$ cat src/rtl/shift_deserializer.sv
// shift_deserializer: serial-in/parallel-out receiver with per-frame direction and a
// double-buffered valid/ready output. Optional even-parity check via `PARITY_CHECK_EN.
`default_nettype none

module shift_deserializer #(
    parameter int WIDTH = 8
) (
    input  logic             Clk,
    input  logic             Clear_n,
    input  logic             Ser_in,
    input  logic             Ser_valid,
    input  logic             Dir,
    input  logic             Out_ready,
    output logic [0:WIDTH-1] OUT,
    output logic             Out_valid,
    output logic             Busy,
    output logic             Overrun,
    output logic             Parity_err
);

    localparam int CW = (WIDTH > 2) ? $clog2(WIDTH) : 1;

    typedef enum logic [1:0] {
        IDLE   = 2'd0,
        SHIFT  = 2'd1,
        PARITY = 2'd2
    } state_t;

    state_t           state;
    logic [CW-1:0]    cnt;
    logic             dir_q;
    logic [0:WIDTH-1] sreg;
    logic [0:WIDTH-1] sh_up;
    logic [0:WIDTH-1] sh_dn;
    logic [0:WIDTH-1] shifted;
    logic [0:WIDTH-1] word;
    logic             last_data;
    logic             complete;
    logic             buf_free;

    always_comb begin
        sh_up    = '0;
        sh_dn    = '0;
        sh_up[0] = Ser_in;
        for (int i = 1; i < WIDTH; i++) begin
            sh_up[i] = sreg[i-1];
        end
        sh_dn[WIDTH-1] = Ser_in;
        for (int i = 0; i < WIDTH - 1; i++) begin
            sh_dn[i] = sreg[i+1];
        end
        // Direction comes live from Dir on the first bit, then from the latched copy.
        shifted   = (((state == IDLE) ? Dir : dir_q) != 1'b0) ? sh_up : sh_dn;
        last_data = Ser_valid && (state != PARITY) && (cnt == CW'(WIDTH - 1));
`ifdef PARITY_CHECK_EN
        complete  = Ser_valid && (state == PARITY);
        word      = sreg;
`else
        complete  = last_data;
        word      = shifted;
`endif
        buf_free  = !Out_valid || Out_ready;
    end

    always_ff @(negedge Clk) begin
        if (!Clear_n) begin
            state     <= IDLE;
            cnt       <= '0;
            dir_q     <= 1'b0;
            sreg      <= '0;
            OUT       <= '0;
            Out_valid <= 1'b0;
            Overrun   <= 1'b0;
`ifdef PARITY_CHECK_EN
            Parity_err <= 1'b0;
`endif
        end else begin
            if (Ser_valid) begin
                case (state)
                    IDLE, SHIFT: begin
                        sreg <= shifted;
                        if (state == IDLE) begin
                            dir_q <= Dir;
                        end
                        if (last_data) begin
                            cnt <= '0;
`ifdef PARITY_CHECK_EN
                            state <= PARITY;
`else
                            state <= IDLE;
`endif
                        end else begin
                            cnt   <= cnt + CW'(1);
                            state <= SHIFT;
                        end
                    end
                    default: state <= IDLE;
                endcase
            end

            // A completing word wins over a plain consume on the same edge.
            if (complete) begin
                if (buf_free) begin
                    OUT       <= word;
                    Out_valid <= 1'b1;
                end else begin
                    Overrun <= 1'b1;
                end
            end else if (Out_valid && Out_ready) begin
                Out_valid <= 1'b0;
            end

`ifdef PARITY_CHECK_EN
            if (complete && ((^sreg) ^ Ser_in)) begin
                Parity_err <= 1'b1;
            end
`endif
        end
    end

`ifndef PARITY_CHECK_EN
    assign Parity_err = 1'b0;
`endif

    assign Busy = (state != IDLE);

endmodule

`default_nettype wire
$ cat config.mk
export PLATFORM = ihp-sg13g2
export DESIGN_NAME = shift_deserializer
export DESIGN_NICKNAME = d
export VERILOG_FILES = /design/src/rtl/shift_deserializer.sv
export SDC_FILE = /design/constraint.sdc
export NUM_CORES = 1
export LEC_CHECK = 0
export ABC_AREA = 1
export BUFFER_PORTS_ARGS = -buffer_cell sg13g2_buf_4
export CAP_MARGIN = 40
export CORE_AREA = 18 18 81 84
export CTS_BUF_LIST = sg13g2_buf_16
export DETAILED_ROUTE_END_ITERATION = 8
export DIE_AREA = 0 0 99 102
export GPL_TIMING_DRIVEN = 0
export PLACE_DENSITY = 0.84
export SLEW_MARGIN = 20
export SYNTH_ARGS = -nofsm -noshare
export SYNTH_HDL_FRONTEND = slang
export SYNTH_SLANG_ARGS = --single-unit
$ cat constraint.sdc
create_clock -name Clk -period 1.84 [get_ports Clk]
set_input_delay 0.184 -clock Clk [delete_from_list [all_inputs] [get_ports Clk]]
set_output_delay 0.184 -clock Clk [all_outputs]
set_load 0.01 [all_outputs]
==> impl_metrics.yaml <==
drt:
  firstDrtPassIters: 4
  routed_wl_um: 3770
  antenna_violating_nets_left: 0
  detail_route.drc_violations: 0
  vias: 1057
  routed_wire_length_per_instance_um: 18.4
  drt_iter0_markers: 90
  drt-vias-per-instance: 5.16
clock_tree:
  hold_buffers: 0
  numClockSinks: 23
  numCtsBuffers: 5
  clock_input_transition_at_the_sequential_cells_of_the_worst_setup_and_hold_paths_ns: 0.03
  cts_root_buf: "buf_16"
  tritoncts: "built"
  clkLatencyLatePin_ns: 0.18
  cts_htree_levels: 2
  cts_max_path_buffers: 2
floorplan:
  floorplan.rows: 17
  top_level_ports: 18
  chipWidth_um: 99
  initial_core_util: 0.492
  design.core.area_sq_um: 4010
  die_area_sq_um: 10100
  die_height_um: 102
  tapcell_count: 0
yosys:
  gate_count_of_the_mapped_netlist: 129
  ys_seq_area_frac: 0.571
  synth_area_sq_um: 1970
  number_of_register_bits_inferred_by_synthesis: 23
  avgSynthCellArea_sq_um: 15.3
  synth_cell_types: 14
  yosysWarnings: 1
global_routing:
  groute.usage.overall: 0.0581
  grt_antenna_before_repair: 0
  grt_max_degree: 9
  global_route_wire_length_before_repair_um: 6280
  globalRoute.totalOverflow: 0
  via_count_of_the_first_global_routing_pass: 1026
sta:
  final-hold-violation-count: 0
  setup_viol_count_final: 0
  clock-skew-final_ns: 0.00964
  drv_fanout: 0
  worst_pin_slew_ns: 0.274
  report.final.slew_viol_count: 0
  rsz0062_at_grt: "no"
  slew_headroom: 0.891
  worst_case_setup_margin_in_the_final_layout_ns: 0.0477
critical_path:
  cpPeakStageDelay_ns: 0.16
  worstSetupEndpoint: "OUT[7]"
  timing_worst_setup_path_type: "in -> reg"
  rr_worst_depth: 9
  critPathLaunch: "Dir"
  worstSetupEndpointType: "flip-flop"
  largest_delay_contributor_family_on_the_critical_path: "simple AND/OR/NAND/NOR gates"
  critical_path.reg2reg.startpoint: "state[0]"
  cp.depth: 9
  arrival_ns: 0.91
  crit_path_cell_trace: "buf_4, nand2_2, buf_2, nand2_2, buf_1, nand2_1, nand2_1, nor2_1, nor3_1"
  worstSetupStartpointType: "input pin"
  timing.critical_path.buf_inv: 3
  worst_ep_required_time_ns: 0.96
  timing.critical_path.slowest_stage_cell: "buf_1"
  critPathMaxFanout: 8
  reg2reg_to: "sreg[0]"
  reg2reg_setup_slack_ns: 0.78
cells_and_area:
  antenna_cells: 0
  finalInstanceArea_sq_um: 2800
  relative_area_change_from_synthesis_to_final_layout_pct: 42.0
  final_common_cell: "nor2_1"
  post_layout_net_count: 212
  layout.cells.most_common_list: "nor2_1, inv_1, dfrbpq_1, tiehi, buf_4"
  post_route_cells_drive_above_1_share: 0.141
  stdcell_count: 205
  finalCoreUtilization: 0.698
placement:
  numPortBuffers: 16
  placedCellCount: 175
  place_congestion: 0.450
  hpwl_um: 2700
  placement.setup.worst_slack_ns: -0.210
  detailed_place.area_sq_um: 2420
power_and_ir_drop:
  cellLeakagePower_nw: 96.9
  power.density_nw_per_um2: 510
  ir_worst_vdd_uv: 6460
hold_path:
  classification_of_the_worst_slack_hold_path: "reg -> reg"
run_status:
  status: "completed"
run:
  timing.max_cap.violations: 0
power breakdown:
part / internal (mW) / switching, mW
clock: 0.437 / 0.219
sequential: 0.698 / 0.00841
combinational: 0.0239 / 0.0423
Yosys cell counts (all sizes together):
master / instances / share of area
nor2: 34 / 0.13
dfrbpq: 23 / 0.57
nand2: 20 / 0.081
o21ai: 11 / 0.051
nor3: 10 / 0.050
nand3: 9 / 0.041
inv: 8 / 0.022
a21oi: 7 / 0.032
buf: 4 / 0.015
nor2b: 1 / 0.0046
tiehi: 1 / 0.0037
tielo: 1 / 0.0037
worst min-delay path: stages, from the launching register on:
cell      delay (ns)
dfrbpq_1        0.18
a21oi_1         0.05
nor3_1          0.04
cell type report:
cell class	instances	area (sq um)
clock inverter	24	131
clock buffer	5	227
sequential	23	1130
buffer	4	29.0
fill	176	1210
tie	24	174
timing repair buffer	26	316
inverter	7	38.1
multi-input combinational	92	758
flip-flops by register name, summed over array words and instances (netlist names):
signal / flops
Out_valid: 1
dir_q: 1
Overrun: 1
state: 1
cnt: 3
OUT: 8
sreg: 8
logic make-up (layout without fill, tap and decap cells):
logic type             after synthesis  count (layout)  share of synthesized area
other                                2              24                    0.00736
DFF                                 23              23                      0.571
and+or+nand+nor                     74              74                      0.302
buffers and inverters               12              66                     0.0368
AOI/OAI and AO/OA                   18              18                     0.0828
timing repair:
action                                  CTS  global route
endpoints found under the setup margin    7            11
cloned                                    0             0
gates resized for setup                   0             2
setup buffers                             2             0
metrics by stage:
| step | total power, mW | TNS [ns] | hold slack, ns |
|---|---|---|---|
| final | 1.43 | 0 | 0.301 |
| after CTS | 1.43 | 0 | 0.296 |
| after global routing | 1.49 | 0 | 0.319 |
| after floorplan | 0.804 | 0 | 0.270 |
| after global placement | 0.822 | -0.695 | 0.277 |
| after detailed placement | 0.828 | -2.49 | 0.290 |
worst min path at each step:
stage	from	cells after the start	endpoint
5_1_grt	cnt[1]	2	cnt[1]
3_3_place_gp	Overrun	2	Overrun
4_1_cts	cnt[1]	2	cnt[1]
3_5_place_dp	cnt[1]	2	cnt[1]
6_report	cnt[1]	2	cnt[1]
2_1_floorplan	cnt[1]	2	cnt[1]
metal layers:
layer	track usage	vias up	routed length, um
Metal2	0.174	446	2300
Metal3	0.0691	42	1280
Metal4	0	2	146
Metal5	0	-	38
Metal1	-	567	-
Power figures use the tool's default switching activity.
